This design was run with modified .lib files in place of the original ASAP7 PDK's. Gate delays, capacitances and power were changed (see the excerpt below), so these are not the results of the original ASAP7. The PDK's .lef, .gds and wire RC files are unchanged.

## config.mk

```make
export PLATFORM = asap7
export DESIGN_NAME = dmas_pixel_scheduler
export DESIGN_NICKNAME = d
export VERILOG_FILES = /design/src/rtl/dmas_pixel_scheduler_pkg.sv /design/src/rtl/dmas_pixel_scheduler_sign_mag_conv.sv /design/src/rtl/dmas_pixel_scheduler.sv
export SDC_FILE = /design/constraint.sdc
export NUM_CORES = 1
export LEC_CHECK = 0
export BUFFER_PORTS_ARGS = -buffer_cell BUFx2_ASAP7_75t_R
export CAP_MARGIN = 15
export CORE_ASPECT_RATIO = 0.6
export CORE_MARGIN = 2.5
export CORE_UTILIZATION = 58
export CORNER = WC
export DETAILED_ROUTE_END_ITERATION = 6
export PLACE_DENSITY = 0.89
export SYNTH_ARGS = -nofsm -noshare
export SYNTH_HDL_FRONTEND = slang
export SYNTH_SLANG_ARGS = --single-unit
export WC_NLDM_LIB_FILES = /design/modified/asap7sc7p5t_AO_RVT_SS_nldm_211120.lib /design/modified/asap7sc7p5t_INVBUF_RVT_SS_nldm_220122.lib /design/modified/asap7sc7p5t_OA_RVT_SS_nldm_211120.lib /design/modified/asap7sc7p5t_SIMPLE_RVT_SS_nldm_211120.lib /design/modified/asap7sc7p5t_SEQ_RVT_SS_nldm_220123.lib
```

## constraint.sdc

```tcl
# times in ps, capacitances in fF
create_clock -name clk -period 860 [get_ports clk]
set_input_delay 43 -clock clk [delete_from_list [all_inputs] [get_ports clk]]
set_output_delay 43 -clock clk [all_outputs]
set_load 10 [all_outputs]
```

## src/rtl/dmas_pixel_scheduler_pkg.sv

```systemverilog
// Shared definitions for the pixel scheduler: FSM encoding, sign codes
// and the sample/result widths used by the scheduler and its converter.
package dmas_pixel_scheduler_pkg;

    localparam int SAMPLE_W = 16;
    localparam int RESULT_W = 17;

    // Sign codes as seen by the external datapath (+1 / -1 in 2-bit two's complement)
    localparam logic [1:0] SIGN_POS = 2'b01;
    localparam logic [1:0] SIGN_NEG = 2'b11;

    typedef enum logic [1:0] {
        IDLE   = 2'd0,
        STREAM = 2'd1,
        DRAIN  = 2'd2,
        OUT    = 2'd3
    } state_t;

endpackage

```

## src/rtl/dmas_pixel_scheduler_sign_mag_conv.sv

```systemverilog
// Registered two's-complement to sign/magnitude converter.
// The most negative sample has no positive twin, so it saturates to the
// largest positive magnitude. When no sample is presented the magnitude
// is forced to zero while the sign keeps its previous value.
module sign_mag_conv
    import dmas_pixel_scheduler_pkg::*;
(
    input  logic                       clk,
    input  logic                       rst,
    input  logic                       in_valid,
    input  logic signed [SAMPLE_W-1:0] in_data,
    output logic                       out_valid,
    output logic signed [SAMPLE_W-1:0] mag,
    output logic signed [1:0]          sign
);

    localparam logic [SAMPLE_W-1:0] MOST_NEG = {1'b1, {(SAMPLE_W-1){1'b0}}};
    localparam logic [SAMPLE_W-1:0] MOST_POS = {1'b0, {(SAMPLE_W-1){1'b1}}};

    logic                valid_reg;
    logic [SAMPLE_W-1:0] mag_reg;
    logic [1:0]          sign_reg;

    // One-cycle conversion register with sign hold on idle cycles
    always_ff @(posedge clk or negedge rst) begin
        if (!rst) begin
            valid_reg <= 1'b0;
            mag_reg   <= '0;
            sign_reg  <= SIGN_POS;
        end else begin
            valid_reg <= in_valid;
            if (in_valid) begin
                if (in_data == MOST_NEG) begin
                    mag_reg  <= MOST_POS;
                    sign_reg <= SIGN_NEG;
                end else if (in_data[SAMPLE_W-1]) begin
                    mag_reg  <= -in_data;
                    sign_reg <= SIGN_NEG;
                end else begin
                    mag_reg  <= in_data;
                    sign_reg <= SIGN_POS;
                end
            end else begin
                mag_reg <= '0;
            end
        end
    end

    assign out_valid = valid_reg;
    assign mag       = mag_reg;
    assign sign      = sign_reg;

endmodule

```

## src/rtl/dmas_pixel_scheduler.sv

```systemverilog
// Per-pixel channel scheduler: streams CHANNELS samples out of the sample
// memory, converts them to sign/magnitude for the external datapath,
// waits for the datapath to settle, then presents the beamformed result
// on a ready/valid output before moving to the next pixel.
module dmas_pixel_scheduler
    import dmas_pixel_scheduler_pkg::*;
#(
    parameter int CHANNELS     = 128,
    parameter int CHANNEL_BITS = 8,
    parameter int PIXELS       = 1,
    parameter int PIXEL_BITS   = 8,
    parameter int DRAIN_CYCLES = 12
)(
    input  logic                       clk,
    input  logic                       rst,
    input  logic                       start,
    output logic                       busy,
    output logic                       rd_en,
    output logic [CHANNEL_BITS-1:0]    rd_addr,
    output logic [PIXEL_BITS-1:0]      pix_idx,
    input  logic signed [SAMPLE_W-1:0] rd_data,
    output logic signed [SAMPLE_W-1:0] chnl_din,
    output logic signed [1:0]          sign,
    output logic                       ch_valid,
    output logic                       ch_last,
    output logic                       dp_clear,
    input  logic signed [RESULT_W-1:0] bf_in,
    output logic                       out_valid,
    input  logic                       out_ready,
    output logic signed [RESULT_W-1:0] out_data,
    output logic                       done
);

    // DRAIN spans the cycle of the last read, the ch_last cycle and then
    // DRAIN_CYCLES counted cycles; the result is captured on the last one.
    localparam int                    DRAIN_W    = $clog2(DRAIN_CYCLES + 2);
    localparam logic [CHANNEL_BITS-1:0] CH_LAST  = CHANNEL_BITS'(CHANNELS - 1);
    localparam logic [PIXEL_BITS-1:0] PIX_LAST   = PIXEL_BITS'(PIXELS - 1);
    localparam logic [DRAIN_W-1:0]    DRAIN_LAST = DRAIN_W'(DRAIN_CYCLES + 1);

    state_t                    state_reg, state_next;
    logic [CHANNEL_BITS-1:0]   ch_cnt_reg, ch_cnt_next;
    logic [PIXEL_BITS-1:0]     pix_reg, pix_next;
    logic [DRAIN_W-1:0]        drain_reg, drain_next;
    logic [RESULT_W-1:0]       out_data_reg;
    logic                      rd_en_d1_reg;
    logic                      last_d1_reg;
    logic                      ch_last_reg;

    logic                      rd_en_next;
    logic                      rd_last;
    logic                      dp_clear_next;
    logic                      done_next;
    logic                      capture;

    // State and counter registers
    always_ff @(posedge clk or negedge rst) begin
        if (!rst) begin
            state_reg  <= IDLE;
            ch_cnt_reg <= '0;
            pix_reg    <= '0;
            drain_reg  <= '0;
        end else begin
            state_reg  <= state_next;
            ch_cnt_reg <= ch_cnt_next;
            pix_reg    <= pix_next;
            drain_reg  <= drain_next;
        end
    end

    // Next-state logic plus the strobes that belong to each transition
    always_comb begin
        state_next    = state_reg;
        ch_cnt_next   = ch_cnt_reg;
        pix_next      = pix_reg;
        drain_next    = drain_reg;
        rd_en_next    = 1'b0;
        dp_clear_next = 1'b0;
        done_next     = 1'b0;
        capture       = 1'b0;
        case (state_reg)
            IDLE: begin
                if (start) begin
                    state_next    = STREAM;
                    pix_next      = '0;
                    ch_cnt_next   = '0;
                    dp_clear_next = 1'b1;
                end
            end
            STREAM: begin
                rd_en_next = 1'b1;
                if (ch_cnt_reg == CH_LAST) begin
                    ch_cnt_next = '0;
                    drain_next  = '0;
                    state_next  = DRAIN;
                end else begin
                    ch_cnt_next = ch_cnt_reg + 1'b1;
                end
            end
            DRAIN: begin
                if (drain_reg == DRAIN_LAST) begin
                    capture    = 1'b1;
                    drain_next = '0;
                    state_next = OUT;
                end else begin
                    drain_next = drain_reg + 1'b1;
                end
            end
            OUT: begin
                if (out_ready) begin
                    if (pix_reg == PIX_LAST) begin
                        done_next  = 1'b1;
                        pix_next   = '0;
                        state_next = IDLE;
                    end else begin
                        dp_clear_next = 1'b1;
                        pix_next      = pix_reg + 1'b1;
                        state_next    = STREAM;
                    end
                end
            end
            default: state_next = IDLE;
        endcase
    end

    assign rd_last = rd_en_next && (ch_cnt_reg == CH_LAST);

    // Read-strobe delay to meet the memory's one-cycle read latency, and
    // ch_last pipeline kept aligned with the converter output
    always_ff @(posedge clk or negedge rst) begin
        if (!rst) begin
            rd_en_d1_reg <= 1'b0;
            last_d1_reg  <= 1'b0;
            ch_last_reg  <= 1'b0;
        end else begin
            rd_en_d1_reg <= rd_en_next;
            last_d1_reg  <= rd_last;
            ch_last_reg  <= last_d1_reg;
        end
    end

    // Result capture at the end of the drain window; held through OUT
    always_ff @(posedge clk or negedge rst) begin
        if (!rst) begin
            out_data_reg <= '0;
        end else if (capture) begin
            out_data_reg <= bf_in;
        end
    end

    sign_mag_conv u_conv (
        .clk       (clk),
        .rst       (rst),
        .in_valid  (rd_en_d1_reg),
        .in_data   (rd_data),
        .out_valid (ch_valid),
        .mag       (chnl_din),
        .sign      (sign)
    );

    assign busy      = (state_reg != IDLE);
    assign rd_en     = rd_en_next;
    assign rd_addr   = ch_cnt_reg;
    assign pix_idx   = pix_reg;
    // start is combinational into dp_clear, so hold it low while in reset
    assign dp_clear  = dp_clear_next & rst;
    assign ch_last   = ch_last_reg;
    assign out_valid = (state_reg == OUT);
    assign out_data  = out_data_reg;
    assign done      = done_next;

endmodule

```

## asap7_excerpts/config.mk

```make
# Some lines of asap7/config.mk
# The design's config.mk overrides what is set with ?=.
export DONT_USE_CELLS          = *x1p*_ASAP7* *xp*_ASAP7*
export DONT_USE_CELLS          += SDF* ICG*
export PLACE_DENSITY ?= 0.60
export MIN_ROUTING_LAYER       ?= M2
export MIN_CLK_ROUTING_LAYER   ?= M4
export MAX_ROUTING_LAYER       ?= M7
```

## asap7_excerpts/tech.lef

```lef
# Some lines of asap7/lef/asap7_tech_1x_201209.lef
LAYER M2
  TYPE ROUTING ;
  DIRECTION HORIZONTAL ;
  WIDTH 0.018 ;
  PITCH 0.045 0.036 ;
END M2
LAYER M3
  TYPE ROUTING ;
  DIRECTION VERTICAL ;
  PITCH 0.036 ;
  WIDTH 0.018 ;
END M3
LAYER M4
  TYPE ROUTING ;
  DIRECTION HORIZONTAL ;
  PITCH 0.048 ;
  WIDTH 0.024 ;
END M4
LAYER M5
  TYPE ROUTING ;
  DIRECTION VERTICAL ;
  PITCH 0.048 ;
  WIDTH 0.024 ;
END M5
LAYER M6
  TYPE ROUTING ;
  DIRECTION HORIZONTAL ;
  PITCH 0.064 ;
  WIDTH 0.032 ;
END M6
LAYER M7
  TYPE ROUTING ;
  DIRECTION VERTICAL ;
  PITCH 0.064 ;
  WIDTH 0.032 ;
  TYPE ROUTING ;
  DIRECTION VERTICAL ;
END M7
# Some lines of asap7/lef/asap7sc7p5t_28_R_1x_220121a.lef
SITE asap7sc7p5t
  CLASS CORE ;
  SIZE 0.054 BY 0.270 ;
END asap7sc7p5t
```

## asap7_excerpts/setRC.tcl

```tcl
# Some lines of asap7/setRC.tcl
# kohm/um and fF/um, for estimates until the routed wires are extracted.
set_layer_rc -layer M2 -resistance 4.62311E-02 -capacitance 1.84542E-01
set_layer_rc -layer M3 -resistance 3.63251E-02 -capacitance 1.53955E-01
set_layer_rc -layer M4 -resistance 2.03083E-02 -capacitance 1.89434E-01
set_layer_rc -layer M5 -resistance 1.93005E-02 -capacitance 1.71593E-01
set_layer_rc -layer M6 -resistance 1.18619E-02 -capacitance 1.76146E-01
set_layer_rc -layer M7 -resistance 1.25311E-02 -capacitance 1.47030E-01
set_wire_rc -signal -resistance 3.23151E-02 -capacitance 1.73323E-01
set_wire_rc -clock -resistance 5.13971E-02 -capacitance 1.44549E-01
```

## asap7_excerpts/modified/cells.lib

```liberty
/* modified .lib: these are not the original PDK's values */
/* Excerpt of the modified library that the flow read. It holds, for a selection of cell families,
   the type with the most instances after synthesis of run 1. Some cells of the worst setup path
   after layout of run 1 are included. Delay tables are given for some arcs of that path, cut to the
   rows and columns near its slews and loads. Of an arc's conditions, only those that set its delay
   on the path are kept. The other tables are samples, cut to their first index points. All files
   have the units and conditions of the first. Everything else is left out. */
/* /design/modified/asap7sc7p5t_AO_RVT_SS_nldm_211120.lib (modified) */
library (asap7sc7p5t_AO_RVT_SS_nldm_211120) {
  delay_model : table_lookup;
  capacitive_load_unit (1,ff);
  leakage_power_unit : "1pW";
  time_unit : "1ps";
  voltage_unit : "1V";
  nom_voltage : 0.63;
  lu_table_template (delay_template_7x7_x1) {
    variable_1 : input_net_transition;
    variable_2 : total_output_net_capacitance;
  }
  cell (AOI21x1_ASAP7_75t_R) {
    area : 0.11664;
    leakage_power () {
      value : 1682.16;
    }
    pin (Y) {
      direction : output;
      function : "(!A1 * !B) + (!A2 * !B)";
      max_capacitance : 23.04;
      timing () {
        related_pin : "A1";
        timing_sense : negative_unate;
        timing_type : combinational;
        cell_rise (delay_template_7x7_x1) {
          index_1 ("5, 10");
          index_2 ("0.36, 0.72, 1.44");
          values ( \
            "6.98581, 8.41157, 11.1568", \
            "7.67537, 9.11151, 11.8964" \
          );
        }
      }
    }
    pin (A1) {
      direction : input;
      capacitance : 1.3074;
    }
    pin (A2) {
      direction : input;
      capacitance : 1.1244;
    }
    pin (B) {
      direction : input;
      capacitance : 1.35426;
    }
  }
}
/* /design/modified/asap7sc7p5t_INVBUF_RVT_SS_nldm_220122.lib (modified) */
library (asap7sc7p5t_INVBUF_RVT_SS_nldm_211120) {
  lu_table_template (delay_template_7x7_x1) {
    variable_1 : input_net_transition;
    variable_2 : total_output_net_capacitance;
  }
  power_lut_template (power_template_7x7_x1) {
    variable_1 : input_transition_time;
    variable_2 : total_output_net_capacitance;
  }
  cell (BUFx2_ASAP7_75t_R) {
    area : 0.0729;
    leakage_power () {
      value : 1735.03;
    }
    pin (Y) {
      direction : output;
      function : "A";
      max_capacitance : 92.16;
    }
    pin (A) {
      direction : input;
      capacitance : 0.460915;
    }
  }
  cell (BUFx3_ASAP7_75t_R) {
    area : 0.08748;
    pin (Y) {
      direction : output;
      function : "A";
      max_capacitance : 92.16;
      timing () {
        related_pin : "A";
        timing_sense : positive_unate;
        timing_type : combinational;
        cell_fall (delay_template_7x7_x1) {
          index_1 ("10, 20, 40");
          index_2 ("23.04, 46.08, 92.16");
          values ( \
            "56.6643, 89.5435, 155.07", \
            "59.9156, 92.7819, 158.292", \
            "65.9077, 98.7703, 164.27" \
          );
        }
      }
    }
    pin (A) {
      direction : input;
      capacitance : 0.534813;
    }
  }
  cell (INVx1_ASAP7_75t_R) {
    area : 0.04374;
    leakage_power () {
      value : 1131.45;
    }
    pin (Y) {
      direction : output;
      function : "!A";
      max_capacitance : 46.08;
      timing () {
        related_pin : "A";
        timing_sense : negative_unate;
        timing_type : combinational;
        cell_rise (delay_template_7x7_x1) {
          index_1 ("80, 160");
          index_2 ("5.76, 11.52");
          values ( \
            "62.7793, 95.5175", \
            "85.6365, 122.682" \
          );
        }
      }
      internal_power () {
        related_pin : "A";
        rise_power (power_template_7x7_x1) {
          index_1 ("5, 10, 20");
          index_2 ("0.72, 1.44");
          values ( \
            "0.0747852, 0.0759396", \
            "0.0726473, 0.0742929", \
            "0.0701977, 0.0713354" \
          );
        }
      }
    }
    pin (A) {
      direction : input;
      capacitance : 0.711882;
    }
  }
}
/* /design/modified/asap7sc7p5t_OA_RVT_SS_nldm_211120.lib (modified) */
library (asap7sc7p5t_OA_RVT_SS_nldm_211120) {
  lu_table_template (delay_template_7x7_x1) {
    variable_1 : input_net_transition;
    variable_2 : total_output_net_capacitance;
  }
  power_lut_template (power_template_7x7_x1) {
    variable_1 : input_transition_time;
    variable_2 : total_output_net_capacitance;
  }
  cell (OA21x2_ASAP7_75t_R) {
    area : 0.10206;
    leakage_power () {
      value : 2845.08;
    }
    pin (Y) {
      direction : output;
      function : "(A1 * B) + (A2 * B)";
      max_capacitance : 92.16;
      timing () {
        related_pin : "B";
        timing_sense : positive_unate;
        timing_type : combinational;
        when : "(A1 * !A2)";
        cell_rise (delay_template_7x7_x1) {
          index_1 ("20, 40");
          index_2 ("1.44, 2.88");
          values ( \
            "20.438, 23.7984", \
            "23.3087, 26.6672" \
          );
        }
      }
      internal_power () {
        related_pin : "B";
        when : "(!A1 * A2)";
        rise_power (power_template_7x7_x1) {
          index_1 ("5, 10");
          index_2 ("1.44, 2.88, 5.76");
          values ( \
            "0.0770862, 0.0804726, 0.0836276", \
            "0.0760077, 0.0792747, 0.0824841" \
          );
        }
      }
    }
    pin (A1) {
      direction : input;
      capacitance : 0.687427;
    }
    pin (A2) {
      direction : input;
      capacitance : 0.727518;
    }
    pin (B) {
      direction : input;
      capacitance : 0.712355;
    }
  }
}
/* /design/modified/asap7sc7p5t_SIMPLE_RVT_SS_nldm_211120.lib (modified) */
library (asap7sc7p5t_SIMPLE_RVT_SS_nldm_211120) {
  lu_table_template (delay_template_7x7_x1) {
    variable_1 : input_net_transition;
    variable_2 : total_output_net_capacitance;
  }
  cell (AND3x1_ASAP7_75t_R) {
    area : 0.08748;
    leakage_power () {
      value : 1975.22;
    }
    pin (Y) {
      direction : output;
      function : "(A * B * C)";
      max_capacitance : 46.08;
      timing () {
        related_pin : "A";
        timing_sense : positive_unate;
        timing_type : combinational;
        cell_rise (delay_template_7x7_x1) {
          index_1 ("5, 10, 20");
          index_2 ("0.72, 1.44, 2.88");
          values ( \
            "34.952, 41.3103, 52.341", \
            "36.2714, 42.5922, 53.6544", \
            "39.2956, 45.635, 56.6894" \
          );
        }
      }
    }
    pin (A) {
      direction : input;
      capacitance : 0.663888;
    }
    pin (B) {
      direction : input;
      capacitance : 0.618471;
    }
    pin (C) {
      direction : input;
      capacitance : 0.617515;
    }
  }
  cell (NAND2x1_ASAP7_75t_R) {
    area : 0.08748;
    leakage_power () {
      value : 1081.09;
    }
    pin (Y) {
      direction : output;
      function : "(!A) + (!B)";
      max_capacitance : 46.08;
      timing () {
        related_pin : "A";
        timing_sense : negative_unate;
        timing_type : combinational;
        cell_fall (delay_template_7x7_x1) {
          index_1 ("80, 160");
          index_2 ("2.88, 5.76, 11.52");
          values ( \
            "24.8695, 34.7208, 51.6589", \
            "32.152, 44.6578, 64.7348" \
          );
        }
      }
    }
    pin (A) {
      direction : input;
      capacitance : 0.906401;
    }
    pin (B) {
      direction : input;
      capacitance : 0.905955;
    }
  }
  cell (NOR2x1_ASAP7_75t_R) {
    area : 0.08748;
    leakage_power () {
      value : 1447.21;
    }
    pin (Y) {
      direction : output;
      function : "(!A * !B)";
      max_capacitance : 46.08;
      timing () {
        related_pin : "A";
        timing_sense : negative_unate;
        timing_type : combinational;
        cell_rise (delay_template_7x7_x1) {
          index_1 ("5, 10");
          index_2 ("0.72, 1.44, 2.88");
          values ( \
            "11.7135, 15.6196, 23.3465", \
            "13.0845, 17.0196, 24.7782" \
          );
        }
      }
    }
    pin (A) {
      direction : input;
      capacitance : 1.00602;
    }
    pin (B) {
      direction : input;
      capacitance : 1.02255;
    }
  }
  cell (OR3x1_ASAP7_75t_R) {
    area : 0.08748;
    leakage_power () {
      value : 2199.18;
    }
    pin (Y) {
      direction : output;
      function : "(A) + (B) + (C)";
      max_capacitance : 46.08;
    }
    pin (A) {
      direction : input;
      capacitance : 0.637048;
    }
    pin (B) {
      direction : input;
      capacitance : 0.592647;
    }
    pin (C) {
      direction : input;
      capacitance : 0.593252;
    }
  }
  cell (OR5x1_ASAP7_75t_R) {
    area : 0.11664;
    pin (Y) {
      direction : output;
      function : "(A) + (B) + (C) + (D) + (E)";
      max_capacitance : 46.08;
      timing () {
        related_pin : "E";
        timing_sense : positive_unate;
        timing_type : combinational;
        cell_fall (delay_template_7x7_x1) {
          index_1 ("40, 80");
          index_2 ("0.72, 1.44, 2.88");
          values ( \
            "52.2218, 57.0345, 64.6545", \
            "55.7414, 60.536, 68.1244" \
          );
        }
      }
    }
    pin (A) {
      direction : input;
      capacitance : 0.560347;
    }
    pin (B) {
      direction : input;
      capacitance : 0.504297;
    }
    pin (C) {
      direction : input;
      capacitance : 0.502505;
    }
    pin (D) {
      direction : input;
      capacitance : 0.50399;
    }
    pin (E) {
      direction : input;
      capacitance : 0.547137;
    }
  }
  cell (TIEHIx1_ASAP7_75t_R) {
    area : 0.04374;
    leakage_power () {
      value : 1.9072;
    }
    pin (H) {
      direction : output;
      function : "1";
    }
  }
  cell (XNOR2x2_ASAP7_75t_R) {
    area : 0.16038;
    leakage_power () {
      value : 4263.95;
    }
    pin (Y) {
      direction : output;
      function : "(A * B) + (!A * !B)";
      max_capacitance : 92.16;
      timing () {
        related_pin : "A";
        timing_sense : positive_unate;
        timing_type : combinational;
        when : "B";
        cell_rise (delay_template_7x7_x1) {
          index_1 ("5, 10");
          index_2 ("1.44, 2.88, 5.76");
          values ( \
            "22.5581, 26.7212, 33.9144", \
            "23.4943, 27.6589, 34.8527" \
          );
        }
      }
    }
    pin (A) {
      direction : input;
      capacitance : 0.893169;
    }
    pin (B) {
      direction : input;
      capacitance : 0.850203;
    }
  }
}
/* /design/modified/asap7sc7p5t_SEQ_RVT_SS_nldm_220123.lib (modified) */
library (asap7sc7p5t_SEQ_RVT_SS_nldm_220123) {
  lu_table_template (delay_template_7x7) {
    variable_1 : input_net_transition;
    variable_2 : total_output_net_capacitance;
  }
  power_lut_template (passive_power_template_7x1) {
    variable_1 : input_transition_time;
  }
  cell (DFFASRHQNx1_ASAP7_75t_R) {
    area : 0.37908;
    leakage_power () {
      value : 5886.45;
    }
    pin (QN) {
      direction : output;
      function : "IQN";
      max_capacitance : 46.08;
      timing () {
        related_pin : "CLK";
        timing_sense : non_unate;
        timing_type : rising_edge;
        cell_fall (delay_template_7x7) {
          index_1 ("20, 40, 80");
          index_2 ("5.76, 11.52");
          values ( \
            "122.179, 152.9", \
            "128.665, 159.419", \
            "139.075, 169.834" \
          );
        }
      }
    }
    pin (CLK) {
      direction : input;
      capacitance : 0.420963;
      internal_power () {
        when : "(!D * !RESETN * !SETN * !QN)";
        rise_power (passive_power_template_7x1) {
          index_1 ("5, 10, 20");
          values ( \
            "0.176182, 0.174878, 0.172811" \
          );
        }
      }
    }
    pin (D) {
      direction : input;
      capacitance : 0.511977;
    }
    pin (RESETN) {
      direction : input;
      capacitance : 0.682904;
    }
    pin (SETN) {
      direction : input;
      capacitance : 0.995618;
    }
    ff (IQN,IQNN) {
      clear : "!SETN";
      clocked_on : "CLK";
      next_state : "!D";
      preset : "!RESETN";
    }
  }
}
```

Results with the modified .lib:
# Word level (Yosys, flattened, before mapping)

Cells that the tools add are included.
W data, S select, Z words.

Bits in registers: 61
Bits in latches: 0
Bits in writable memories: 0
ROM bits: 0
Input bits: 37
Logic and storage cells: 67
Memories kept: 0

Add/sub/neg operators: 4
$mul: 0
Div/mod/pow operators: 0
Magnitude comparators: 0
Equal/unequal tests: 10
Shift-type cells: 0
Muxes and demuxes: 30
Bitwise operators: 1
Reduce and logical (&&, ||, !) cells: 11

Operators by type and width:

| kind                   | count |
|---|---|
| $mux W16               | 3 |
| $mux W8                | 4 |
| $pmux W8 S2            | 2 |
| $add A8 B1 Y8 const B  | 2 |
| $eq A16 B16 Y1 const B | 1 |
| $neg A16 Y16           | 1 |
| $mux W2                | 6 |
| $mux W1                | 10 |
| $eq A8 B7 Y1 const B   | 1 |
| $logic_not A8 Y1       | 1 |
| $mux W4                | 2 |
| $pmux W2 S4            | 1 |
| $pmux W4 S2            | 1 |
| $reduce_bool A2 Y1     | 4 |
| $ne A2 B2 Y1 const B   | 3 |
| $add A4 B1 Y4 const B  | 1 |
| $eq A2 B2 Y1 const B   | 2 |
| $eq A4 B4 Y1 const B   | 1 |
| $reduce_and A2 Y1      | 2 |
| $reduce_and A4 Y1      | 1 |
| $reduce_and A3 Y1      | 1 |
| $eq A2 B1 Y1 const B   | 1 |
| $logic_not A2 Y1       | 1 |
| $ne A2 B1 Y1 const B   | 1 |
| other kinds (3)        | 3 |

# Logic depth before layout (Yosys ltp)

Gate-level depths: netlist of run 1.

Word-level depth: 5
Depth in mapped cells: 7
Gate-level depth less buffers: 6

# Modules after synthesis

From an unflattened synthesis of run 1, not the netlist that was laid out.

Cell total of the unflattened synthesis: 337
Area, all modules: 48.449 um2

Modules (own cells, without submodules):

| module               | instances | cells an instance | area an instance (um2) | seq. area each (um2) |
|---|---|---|---|---|
| dmas_pixel_scheduler | 1         | 228               | 32.922                 | 15.921 |
| sign_mag_conv        | 1         | 109               | 15.528                 | 6.444 |

# Worst setup path after synthesis of run 1

Ideal clock, no wire load.

Path kind: reg-to-output
Start point: register state_reg[1]
End point: output port done
Arrival time: 383.7 ps
Setup slack: 433.3 ps
Stages on the path, launching flop included: 5
Path buffers: 1
Cells stage by stage: DFFASRHQNx1 BUFx2 OR2x2 INVx1 AND4x1

Cells in the longest elaborated chain, start to end: 2

RTL lines:

| item                   | RTL line                   | source |
|---|---|---|
| from (decl)            | dmas_pixel_scheduler.sv:41 | `state_t state_reg, state_next;` |
| from (signal assigned) | dmas_pixel_scheduler.sv:64 | `state_reg <= state_next;` |
| $eq A2 B2 Y1           | -                          |  |
| named net out_valid    | dmas_pixel_scheduler.sv:28 | `output logic out_valid,` |
| $mux W1                | dmas_pixel_scheduler.sv:81 | `case (state_reg)` |
| to (decl)              | dmas_pixel_scheduler.sv:31 | `output logic done` |

The timed path passes the listed nets, and every way through them passes these cells.

# Final worst setup path of run 1

Start point: register state_reg[1]
End point: register out_data_reg[4] (netlist: out_data[4])

Cells in the longest elaborated chain, start to end: 2

RTL lines:

| item                 | RTL line                    | source |
|---|---|---|
| $eq A2 B2 Y1         | dmas_pixel_scheduler.sv:81  |  |
| $mux W1              | dmas_pixel_scheduler.sv:81  |  |
| to (signal assigned) | dmas_pixel_scheduler.sv:147 | `out_data_reg <= bf_in;` |
| to (decl)            | dmas_pixel_scheduler.sv:45  | `logic [RESULT_W-1:0] out_data_reg;` |

No other way between the ends.
A chain may end at the register's enable or synchronous reset.

# Cells and area after synthesis of run 1, for the excerpt's cell types

Cells by type:

| cell                          | count | area (um2) |
|---|---|---|
| INVx1                         | 64    | 2.799 |
| DFFASRHQNx1                   | 59    | 22.366 |
| OA21x2                        | 28    | 2.858 |
| NAND2x1                       | 27    | 2.362 |
| BUFx2                         | 18    | 1.312 |
| AOI21x1                       | 16    | 1.866 |
| XNOR2x2                       | 12    | 1.925 |
| AND3x1                        | 9     | 0.787 |
| OR3x1                         | 8     | 0.700 |
| OR5x1                         | 6     | 0.700 |
| NOR2x1                        | 5     | 0.437 |
| TIEHIx1                       | 1     | 0.044 |
| types not in the excerpt (18) | 71    | 7.611 |
| all cells                     | 324   | 45.767 |

# Worst setup path after layout of run 1, arc by arc

Loads are pin plus wire capacitance. Wire resistance can move a delay away from a plain table lookup.

Path kind: reg-to-reg
Launch clock arrival: 76.3 ps

Arcs:

| cell        | pins      | edge in and out | wire delay to the input (ps) | slew at the input (ps) | load (fF) | arc delay (ps) |
|---|---|---|---|---|---|---|
| DFFASRHQNx1 | CLK -> QN | rise -> fall    | 0.0                          | 26.5                   | 9.98      | 146.1 |
| INVx1       | A -> Y    | fall -> rise    | 0.4                          | 125.7                  | 6.39      | 79.4 |
| NAND2x1     | A -> Y    | rise -> fall    | 0.9                          | 105.3                  | 6.17      | 38.9 |
| OR5x1       | E -> Y    | fall -> fall    | 0.5                          | 60.8                   | 0.86      | 55.0 |
| BUFx3       | A -> Y    | fall -> fall    | 0.1                          | 18.9                   | 30.93     | 66.0 |
| NAND2x1     | B -> Y    | fall -> rise    | 10.4                         | 110.2                  | 1.18      | 27.0 |
| OA21x2      | B -> Y    | rise -> rise    | 0.2                          | 30.9                   | 0.58      | 20.0 |

Arrival time: 521.1 ps
Required time: 908.2 ps
Setup slack: 387.1 ps

Results with the modified .lib:
==> results by group, run 1 <==
Run status
  • Status: completed

Clocking
  • Clock Tree Root: BUFx4
  • Clk slew on worst S/H paths: 26 ps
  • Setup Buffers After CTS: 0
  • Htree depth: 3
  • TritonCTS buffer count: 9
  • Clock sinks: 59
  • Worst-Skew Late Latency: 76 ps
  • CTS tree: built
  • Post_cts resized: 0
  • Clock Path Buffers: 2

Layout
  • Fraction of layout cells with a size suffix above 1: 42.2%
  • N_diodes: 0
  • Max reg flops: 17
  • Area growth from synthesis to layout: 29.0%
  • Finished Cell Area: slightly below 60 um^2
  • Final #Nets: around 540

GRT
  • Vias in the first global route: about 3,200
  • Global-route wire length before repair: roughly 1.7 mm
  • GR Overflow Total: 0
  • Largest net degree at the start of global routing: 46
  • GRT Total Usage: 6.76%

Power
  • Clock power share: 22.2%
  • PD cells: ~2500 nW/um^2
  • Switching power: between 0.00007 and 0.00008 W
  • Sequential Power Share: approximately 36%
  • Switching Share: ~52%
  • Peak supply drop: 1.21 mV
  • Int Power: 0.0000715 W
  • Gate power share: between 40% and 50%
  • Total chip power: roughly 0.00015 W
  • Static Leak: 759 nW

Placement
  • Post-DP HPWL: roughly 830 um
  • Pre-CTS setup slack: 404 ps
  • Final GP Congestion: between 0.5 and 0.6
  • Placed standard-cell area: between 50 and 60 um^2
  • Port Buffer Count: 92

Floorplan
  • Die H: 11.9 um
  • Die W: 16.5 um
  • I/O pin cnt: between 90 and 100
  • Initial core utilization: between 60 and 70%
  • Die Area: between 150 and 200 um^2
  • Core footprint: between 70 and 80 um^2
  • Num rows: 24

Timing
  • # setup viols final: 0
  • Setup Total Neg Slack: 0 ps
  • RSZ-0062 raised after global routing: false
  • Max-slew violation count: 0
  • Hold Violations, Final: 0
  • Part of the cycle the worst path needs: a little over half
  • Min cycle time layout: approximately 470 ps
  • Fmax: 2.11 GHz
  • Worst clock skew: just under 5 ps
  • Slew HR: 33.6%
  • Worst-margin pin slew: 212 ps
  • Final worst-path setup slack: slightly below 400 ps

Routing
  • Vias post-DR: 3,592
  • DR iter-0 viols: just over 80
  • DRT Pass-1 Iters: 3
  • Antenna Nets Post-Route: 0
  • Remaining DRCs: 0
  • DR WL/cell: 1.93 um
  • DRT Wirelength: 1.08 mm
  • Vias/cell: around 6.4

Logic synthesis
  • Post-synth cell types: 30
  • Avg Synthesized Cell Area: approximately 0.14 um^2
  • Yosys warns: 1
  • Mapped Area: 45.8 um^2
  • Post-synthesis cell count: 324
  • Sequential area share after synthesis: 48.9%
  • FF+latch count, synth: a little under 60

Worst setup path
  • Startpoint Class: flip-flop
  • Crit end category: flip-flop
  • Crit path arrival time: roughly 520 ps
  • Crit path max-delay cell type: DFFASRHQNx1
  • Kind of critical path: flip-flop to flip-flop
  • CP max stage delay: 146 ps
  • CP required: ~900 ps
  • Cell mode on critical path: NAND2x1
  • Critical path cell sequence: INVx1 -> NAND2x1 -> OR5x1 -> BUFx3 -> NAND2x1 -> OA21x2
  • Critical path fanouts, max: 34

Worst hold path
  • Hold Path Class: input pin to flip-flop

Run
  • Max cap viols: 0
## what timing repair did
item | in CTS | in global routing
hold buffers | 33 | 6
endpoints found under the setup margin | 0 | 0
endpoints found under the hold margin | 45 | 6
## path summary, 6_finish.rpt
path | start | slack (ps) | endpoint | cells past startpoint
worst max-delay path | state_reg[1] | 387 | out_data[4] | 6
worst min-delay path | bf_in[7] | 5 | out_data[7] | 3
worst max register to register | state_reg[1] | 387 | out_data[4] | 6
worst min register to register | last_d1_reg | 62 | ch_last | 1
max in group asynchronous | rst | 763 | pix_idx[1] | 3
min in group asynchronous | rst | 19 | u_conv.mag[3] | 3
## metal layers
| metal | track usage, % | wire, um | part of all wire, % |
|---|---|---|---|
| M2 | 14.0 | 365 | 34 |
| M5 | 2.52 | 73 | 6.8 |
| M3 | 12.6 | 482 | 45 |
| M6 | 0 | 0 | 0 |
| M7 | 0 | 0 | 0 |
| M4 | 4.12 | 158 | 15 |
## cells in the mapped netlist
cell	n	area (um^2)
INVx1	64	2.80
AO32x1	2	0.233
XNOR2x2	12	1.92
OR5x1	6	0.700
OR2x2	7	0.612
BUFx6f	2	0.292
OA21x2	28	2.86
TIELOx1	1	0.0437
BUFx12f	1	0.262
TIEHIx1	1	0.0437
OR4x1	6	0.612
NOR2x1	5	0.437
AOI21x1	16	1.87
INVx2	1	0.0583
AO21x1	10	0.875
NAND2x1	27	2.36
NAND3x1	2	0.321
AND5x1	1	0.117
DFFASRHQNx1	59	22.4
OR5x2	1	0.131
BUFx2	18	1.31
OR3x1	8	0.700
OA222x2	1	0.175
AND4x1	6	0.612
XOR2x2	1	0.160
AND2x2	8	0.700
AND3x1	9	0.787
INVx3	1	0.0729
OA211x2	6	0.700
OAI21x1	14	1.63
## cell type report
type | count | area [um^2]
tap | 48 | 1.40
timing repair buffer | 134 | 9.81
clock inverter | 6 | 0.365
clock buffer | 10 | 0.991
fill | 384 | 14.8
inverter | 66 | 2.93
sequential | 59 | 22.4
tie | 61 | 2.67
multi-input combinational | 176 | 18.5
## cells in the final DEF, fill, tap and decap left out, types with 9 or more instances in the layout
cell         Yosys  routed
OA21x2          28      28
NAND2x1         27      27
AOI21x1         16      16
INVx1           64      64
AND3x1           9       9
XNOR2x2         12      12
DFFASRHQNx1     59      59
BUFx2           18     132
AO21x1          10      10
TIEHIx1          1      60
OAI21x1         14      14
BUFx4            0       9
## per-stage QoR
step	utilization, %	hold WS (ps)	cells
6_report	80.0	5.12	560
4_1_cts	79.4	1.14	554
5_1_grt	80.0	0.0773	560
3_3_place_gp	74.3	59.5	505
3_5_place_dp	74.3	58.8	505
2_1_floorplan	-	16.4	383
## cells by family after synthesis
kind of cell,Yosys count,share of synthesized area (%)
AO/OA/AOI/OAI,77,18.2
XOR/XNOR,13,4.56
buffers and inverters,87,10.5
flip-flops,59,48.9
other,2,0.191
AND/OR/NAND/NOR,86,17.7
## power by group through the flow
stage | clock network [W] | registers, W | logic (W)
after floorplan | 0 | 0.0000521 | 0.0000518
after global placement | 0 | 0.0000545 | 0.0000609
after detailed placement | 0 | 0.0000545 | 0.0000615
after CTS | 0.0000338 | 0.0000537 | 0.0000630
after global routing | 0.0000361 | 0.0000543 | 0.0000659
final | 0.0000334 | 0.0000538 | 0.0000631
## worst max-delay path, delay by kind of cell, from the launching register on
family / cells / cell delay [ps]
compound gates: 1 / 20
buf+inv: 2 / 145
flops: 1 / 146
simple gates: 3 / 121
No activity file was read; power rests on OpenSTA's default activity.
==> run 2, diff against run 1 <==
--- a/config.mk
+++ b/config.mk
@@ -5,14 +5,15 @@
 export SDC_FILE = /design/constraint.sdc
 export NUM_CORES = 1
 export LEC_CHECK = 0
+export ABC_AREA = 1
 export BUFFER_PORTS_ARGS = -buffer_cell BUFx2_ASAP7_75t_R
 export CAP_MARGIN = 15
 export CORE_ASPECT_RATIO = 0.6
 export CORE_MARGIN = 2.5
-export CORE_UTILIZATION = 58
+export CORE_UTILIZATION = 49
 export CORNER = WC
 export DETAILED_ROUTE_END_ITERATION = 6
-export PLACE_DENSITY = 0.89
+export PLACE_DENSITY = 0.8
 export SYNTH_ARGS = -nofsm -noshare
 export SYNTH_HDL_FRONTEND = slang
 export SYNTH_SLANG_ARGS = --single-unit
==> constraint.sdc (replaced) <==
# times in ps, capacitances in fF
create_clock -name clk -period 415 [get_ports clk]
set_input_delay 20.75 -clock clk [delete_from_list [all_inputs] [get_ports clk]]
set_output_delay 20.75 -clock clk [all_outputs]
set_load 10 [all_outputs]
Results with the modified .lib:
==> run 2 against run 1 <==
Compared with the run above: flip-flop and latch count unchanged; routed wire length grew 5.8%; die area up 17%; design area up 11%; critical path depth unchanged; combinational power increased to 4.3 times the previous value; register-to-register slack worse by 310 ps; highest routed layer unchanged.
==> results by group, run 2 <==
Layout
  • Fin cells: around 640
  • Max reg flops: 17
  • Most common cell after layout, fill and taps aside: BUFx2
  • Fraction of layout cells with a size suffix above 1: between 40 and 50%
  • N_diodes: 0
  • Most frequent cells in the layout: BUFx2 (158), INVx1 (71), TIEHIx1 (60)
  • Area growth from synthesis to layout: 33.1%
  • Final #Nets: between 600 and 700

GRT
  • Global-route wire length before repair: approximately 1.8 mm
  • GRT Total Usage: between 6 and 7%
  • GR Overflow Total: 0
  • Vias in the first global route: about 3,500
  • Largest net degree at the start of global routing: 60

Timing
  • Hold WS: 3.87 ps
  • Setup Total Neg Slack: 0 ps
  • Part of the cycle the worst path needs: a little over nine tenths
  • Max-slew violation count: 0
  • Slew HR: between 50% and 60%
  • Min cycle time layout: between 400 and 500 ps
  • Worst-margin pin slew: between 100 and 150 ps
  • Fmax: about 2.5 GHz
  • RSZ-0062 raised after global routing: false
  • Hold Violations, Final: 0
  • # setup viols final: 0
  • Worst clock skew: ~5.2 ps

Floorplan
  • Initial core utilization: 50.6%
  • Core footprint: approximately 98 um^2
  • Die Area: between 200 and 250 um^2
  • Die W: 18.0 um
  • Die H: between 10 and 15 um
  • Num rows: 28
  • I/O pin cnt: 95

Logic synthesis
  • Primary FF master, synth: DFFASRHQNx1
  • Yosys warns: 1
  • Most common library cells after synthesis: INVx1 (71), DFFASRHQNx1 (59), NAND2x1 (41)
  • Sequential area share after synthesis: a little under half
  • Top cell type by total area after synthesis: DFFASRHQNx1
  • Mapped Area: ~49 um^2
  • Async set-or-reset flop fraction in the synthesized netlist: 100%
  • Post-synth cell types: 34
  • Avg Synthesized Cell Area: between 0.1 and 0.15 um^2
  • Count leader, synth: INVx1
  • Area share of the largest cell type after synthesis: between 40% and 50%
  • Post-synthesis cell count: ~350
  • FF+latch count, synth: 59
  • Area contributors post-synth: DFFASRHQNx1 (45%), NAND2x1 (7.3%), OA21x2 (6.4%), INVx1 (6.3%), AOI21x1 (4.3%)

Power
  • Static Leak: approximately 800 nW
  • Total chip power: a little under 0.0005 W
  • Peak supply drop: ~1.9 mV
  • Gate power share: between 50% and 60%
  • Int Power: between 0.0002 and 0.00025 W
  • Switching Share: 56.0%
  • Switching power: roughly 0.00027 W
  • PD cells: about 7400 nW/um^2
  • Clock power share: around 16%
  • Sequential Power Share: roughly 29%

Routing
  • DRT Pass-1 Iters: 4
  • DR iter-0 viols: slightly below 100
  • M3 routed wirelength: 537 um
  • DRT Wirelength: 1.14 mm
  • DR WL/cell: ~1.8 um
  • Vias post-DR: between 3,000 and 4,000
  • Vias/cell: around 6
  • Wire length on M2: around 400 um
  • Antenna Nets Post-Route: 0
  • Remaining DRCs: 0
  • M4 wire length: about 130 um

Placement
  • # placed instances: ~550
  • Port Buffer Count: a little over 90
  • Final GP Congestion: 0.546
  • Post-DP HPWL: between 800 and 900 um

Worst setup path
  • Reg-to-reg startpoint: drain_reg[0]
  • R2r setup slk: a little over 70 ps
  • R2r endpoint: out_data[7]
  • Kind of critical path: flip-flop to output pin
  • Crit path to: dp_clear
  • CP required: ~400 ps
  • Critical path fanouts, max: 4
  • Crit path arrival time: roughly 390 ps
  • R2R depth: 7
  • Crit end category: output pin
  • Critical Path Start: pix_idx[4]
  • Startpoint Class: flip-flop

Clocking
  • Htree depth: 3
  • TritonCTS buffer count: 9
  • Clock Path Buffers: 2
  • Post_cts resized: 0
  • Clk slew on worst S/H paths: 25 ps
  • Clock sinks: 59
  • CTS tree: built
  • Worst-Skew Late Latency: ~75 ps
  • Clock Tree Root: BUFx4

Worst hold path
  • Hold Path Class: input pin to flip-flop

Run status
  • Status: completed

Run
  • Max cap viols: 0
-- run 2: worst max-delay path, stage by stage (launching register included) --
cell	delay (ps)
DFFASRHQNx1	95
INVx1	41
OR4x1	48
NOR2x1	25
INVx1	23
OA211x2	29
BUFx2	47
-- run 2: how the worst min path moves through the flow --
| stage | slack (ps) | cells past startpoint | start | to |
|---|---|---|---|---|
| floorplan | -6 | 0 | rst | ch_last |
| global placement | 41 | 3 | rd_data[14] | u_conv.mag[14] |
| detailed placement | 43 | 3 | rd_data[14] | u_conv.mag[14] |
| CTS | 0.02 | 3 | rd_data[7] | u_conv.mag[7] |
| global route | 0.6 | 4 | rd_data[8] | u_conv.mag[8] |
| finish | 4 | 4 | rd_data[8] | u_conv.mag[8] |
-- run 2: cell families after synthesis --
family,synth area share [%]
flops,45.3
other cells,0.177
xor+xnor,3.90
buf+inv,11.8
compound gates,17.9
simple gates,20.9
-- run 2: through the flow --
| stage | cell area [um^2] | util, % | setup slack (ps) |
|---|---|---|---|
| after global placement | 58.8 | 60.3 | 82.2 |
| after CTS | 65.3 | 66.9 | 7.90 |
| after global routing | 65.7 | 67.4 | 0.171 |
| final | 65.7 | 67.4 | 8.73 |
| after detailed placement | 58.8 | 60.3 | 73.4 |
| after floorplan | 52.0 | - | 65.0 |
-- run 2: routing by layer --
metal  vias up  part of all wire [%]  global-route usage (%)
M1        1473                     -                       -
M2        2000                    35                    12.1
M3         236                    47                    11.7
M4          76                    12                    3.32
M5           0                   6.4                    2.48
M6           0                     0                       0
M7           -                     0                       0
-- run 2: cell type report --
cell class / count / area (um^2)
flip-flops and latches: 59 / 22.4
inverters: 83 / 3.91
well taps: 56 / 1.63
fillers: 527 / 31.8
tie cells: 61 / 2.67
clock buffers: 15 / 1.72
repair buffers: 166 / 12.3
multi-input cells: 196 / 21.1
-- run 2: power groups by stage --
stage | clock (W) | combinational, W | sequential (W)
2_1_floorplan | 0 | 0.000217 | 0.000139
3_3_place_gp | 0 | 0.000254 | 0.000144
3_5_place_dp | 0 | 0.000257 | 0.000145
4_1_cts | 0.0000788 | 0.000267 | 0.000141
5_1_grt | 0.0000832 | 0.000281 | 0.000141
6_report | 0.0000772 | 0.000270 | 0.000140
-- run 2: timing repair --
item,CTS,global route
gates cloned,0,0
hold buffers,63,2
setup endpoints to repair,1,1
setup buffers,2,3
hold endpoints to repair,101,10
==> run 3, diff against run 2 <==
--- a/config.mk
+++ b/config.mk
@@ -10,11 +10,14 @@
 export CAP_MARGIN = 15
 export CORE_ASPECT_RATIO = 0.6
 export CORE_MARGIN = 2.5
-export CORE_UTILIZATION = 49
+export CORE_UTILIZATION = 50
 export CORNER = WC
 export DETAILED_ROUTE_END_ITERATION = 6
-export PLACE_DENSITY = 0.8
+export PLACE_DENSITY = 0.81
+export REMOVE_ABC_BUFFERS = 1
 export SYNTH_ARGS = -nofsm -noshare
 export SYNTH_HDL_FRONTEND = slang
+export SYNTH_HIERARCHICAL = 1
+export SYNTH_MINIMUM_KEEP_SIZE = 0
 export SYNTH_SLANG_ARGS = --single-unit
 export WC_NLDM_LIB_FILES = /design/modified/asap7sc7p5t_AO_RVT_SS_nldm_211120.lib /design/modified/asap7sc7p5t_INVBUF_RVT_SS_nldm_220122.lib /design/modified/asap7sc7p5t_OA_RVT_SS_nldm_211120.lib /design/modified/asap7sc7p5t_SIMPLE_RVT_SS_nldm_211120.lib /design/modified/asap7sc7p5t_SEQ_RVT_SS_nldm_220123.lib
Results with the modified .lib:
==> run 3 against run 2 <==
Compared with the run above: the run now ends with hold timing unresolved; power up 10%; routed wire length up 1.2%; fmax up 2.9%; count of clock-buffer cells in the layout down 5; sequential share of layout area down 1.6 points; final cell count up 4.6%; global-route usage about the same; area after synthesis up 5.8%; synthesized cell count up 7.1%; die area up 2.5%; combinational power up 16%; hold slack worse by 5.6 ps.
==> results by group, run 3 <==
Routing
  • M3 routed wirelength: about 550 um
  • Vias/cell: 5.90
  • M4 wire length: roughly 150 um
  • Remaining DRCs: 0
  • DR WL/cell: approximately 1.7 um
  • DRT Wirelength: 1.16 mm
  • Antenna Nets Post-Route: 0
  • DR iter-0 viols: 72
  • Vias post-DR: approximately 4,000
  • Wire length on M2: ~400 um
  • DRT Pass-1 Iters: 4

Layout
  • Core Util, Final: 69.4%
  • Area growth from synthesis to layout: 31.8%
  • Most common cell after layout, fill and taps aside: BUFx2
  • Final #Nets: 641
  • N_diodes: 0
  • Fill count: between 500 and 600
  • Most frequent cells in the layout: BUFx2 (164), INVx1 (72), TIEHIx1 (60)
  • Fraction of layout cells with a size suffix above 1: 39.7%
  • Max reg flops: 17

Logic synthesis
  • Most common library cells after synthesis: INVx1 (73), DFFASRHQNx1 (59), NAND2x1 (52)
  • Top cell type by total area after synthesis: DFFASRHQNx1
  • FF+latch count, synth: 59
  • Async set-or-reset flop fraction in the synthesized netlist: 100%
  • Yosys warns: 33
  • Sequential area share after synthesis: between 40 and 50%
  • Mapped Area: between 50 and 60 um^2
  • Count leader, synth: INVx1
  • Area share of the largest cell type after synthesis: between 40% and 50%
  • Area contributors post-synth: DFFASRHQNx1 (43%), NAND2x1 (8.7%), OAI21x1 (7.6%), INVx1 (6.1%), NOR2x1 (5.9%)
  • Primary FF master, synth: DFFASRHQNx1
  • Post-synthesis cell count: around 380
  • Post-synth cell types: 36
  • Avg Synthesized Cell Area: 0.139 um^2

GRT
  • Largest net degree at the start of global routing: 60
  • Vias in the first global route: ~3,700
  • GR Overflow Total: 0
  • GRT Total Usage: around 6.1%
  • Global-route wire length before repair: 1.83 mm

Timing
  • Min cycle time layout: ~400 ps
  • Fmax: 2.53 GHz
  • Worst-margin pin slew: 257 ps
  • Hold Violations, Final: 4
  • # setup viols final: 0
  • Slew HR: 19.6%
  • Max-slew violation count: 0
  • Part of the cycle the worst path needs: 95.1%
  • Worst clock skew: ~5 ps
  • Hold WS: -1.73 ps
  • RSZ-0062 raised after global routing: false
  • Setup Total Neg Slack: 0 ps

Clocking
  • Clock sinks: 59
  • TritonCTS buffer count: 9
  • Htree depth: 3
  • Clock Path Buffers: 2
  • Worst-Skew Late Latency: 77 ps
  • CTS tree: built
  • Clk slew on worst S/H paths: ~30 ps
  • Clock Tree Root: BUFx4

Power
  • Static Leak: between 800 and 900 nW
  • Int Power: roughly 0.00021 W
  • Sequential Power Share: between 20% and 30%
  • Gate power share: about three fifths
  • Clock power share: 15.2%
  • Switching power: between 0.0003 and 0.0004 W
  • Peak supply drop: approximately 3.5 mV
  • Switching Share: around three fifths
  • Total chip power: around 0.00054 W
  • PD cells: between 7000 and 8000 nW/um^2

Worst setup path
  • Crit path arrival time: around 370 ps
  • Top Family by Delay on Critical Path: buffers and inverters
  • Cell mode on critical path: BUFx3
  • Crit end category: output pin
  • CP required: 394 ps
  • Kind of critical path: flip-flop to output pin
  • CP Buf/Inv Count: 4
  • Critical path fanouts, max: 8
  • Critical path cell sequence: BUFx3 -> BUFx3 -> NAND3x2 -> INVx2 -> OA211x2 -> BUFx2
  • CP max stage delay: between 80 and 90 ps
  • Startpoint Class: flip-flop
  • R2r setup slk: 60 ps
  • Crit path max-delay cell type: DFFASRHQNx1

Worst hold path
  • Hold Path Class: input pin to asynchronous set/reset pin

Floorplan
  • Die H: between 10 and 15 um
  • I/O pin cnt: 95
  • Die Area: 235 um^2
  • Initial core utilization: between 50% and 60%
  • Die W: between 15 and 20 um
  • Core footprint: around 99 um^2
  • Num rows: 28

Placement
  • Port Buffer Count: 92
  • Post-DP HPWL: 900 um
  • Final GP Congestion: 0.533

Run status
  • Failing checks: hold timing
  • Status: finished with violations

Run
  • Max cap viols: 0
run 3: repair_timing:
action	in CTS	in global routing
pin swaps	0	0
resized for setup	0	1
hold buffers	66	6
setup buffers	1	0
endpoints found under the hold margin	41	6
setup endpoints to repair	1	1
run 3: worst paths after layout:
kind,start,end,cells past startpoint
min in group clk,rd_data[4],u_conv/mag[5],4
max in group asynchronous,rst,out_data[6],2
max reg2reg,drain_reg[0],out_data[12],8
max,state_reg[1],dp_clear,6
min reg2reg,last_d1_reg,ch_last,1
min,rst,drain_reg[2],2
run 3: logic make-up (layout without fill, tap and decap cells):
group                  after synthesis  in the layout  synth area share [%]
AND/OR/NAND/NOR                    123            123                  24.1
buffers and inverters               90            265                  10.4
AO/OA/AOI/OAI                       89             89                  18.8
flip-flops                          59             59                  42.8
XOR/XNOR                            12             12                  3.68
other                                3             61                 0.251
run 3: routing by layer:
metal  GRT usage (%)  vias to the layer above  share of wire (%)
M7                 0                        -                  0
M3              12.0                      233                 48
M1                 -                     1544                  -
M6                 0                        0                  0
M5              2.14                        0                5.3
M4              3.76                       61                 13
M2              11.8                     2084                 34
run 3: stage by stage:
step	worst slack (ps)	cell area [um^2]	instances
after floorplan	36.0	53.0	422
after global placement	83.4	61.9	576
after detailed placement	77.6	61.9	576
after CTS	4.00	68.4	659
after global routing	7.24	68.9	665
final	20.2	68.9	665
run 3: cell type report:
class	instances	area [um^2]	area share [%]
inverter	78	3.60	5.23
timing repair buffer	171	12.6	18.3
clock buffer	10	1.18	1.71
clock inverter	6	0.467	0.677
tap	56	1.63	2.37
tie	61	2.67	3.87
multi-input combinational	224	24.3	35.3
sequential	59	22.4	32.5
run 3: power by group through the flow:
stage	Sequential (W)	Combinational (W)	Clock, W
final	0.000141	0.000313	0.0000817
after global routing	0.000143	0.000328	0.0000873
after CTS	0.000141	0.000315	0.0000828
after detailed placement	0.000145	0.000304	0
after global placement	0.000144	0.000301	0
after floorplan	0.000150	0.000244	0
run 3: worst reg2reg max path: stages, from the launching register on:
cell and delay, ps:
DFFASRHQNx1 109, INVx2 30, NAND2x1 21, NOR2x1 20, AND2x4 53, BUFx6f 50
NAND2x1 16, BUFx2 27, OAI21x1 6
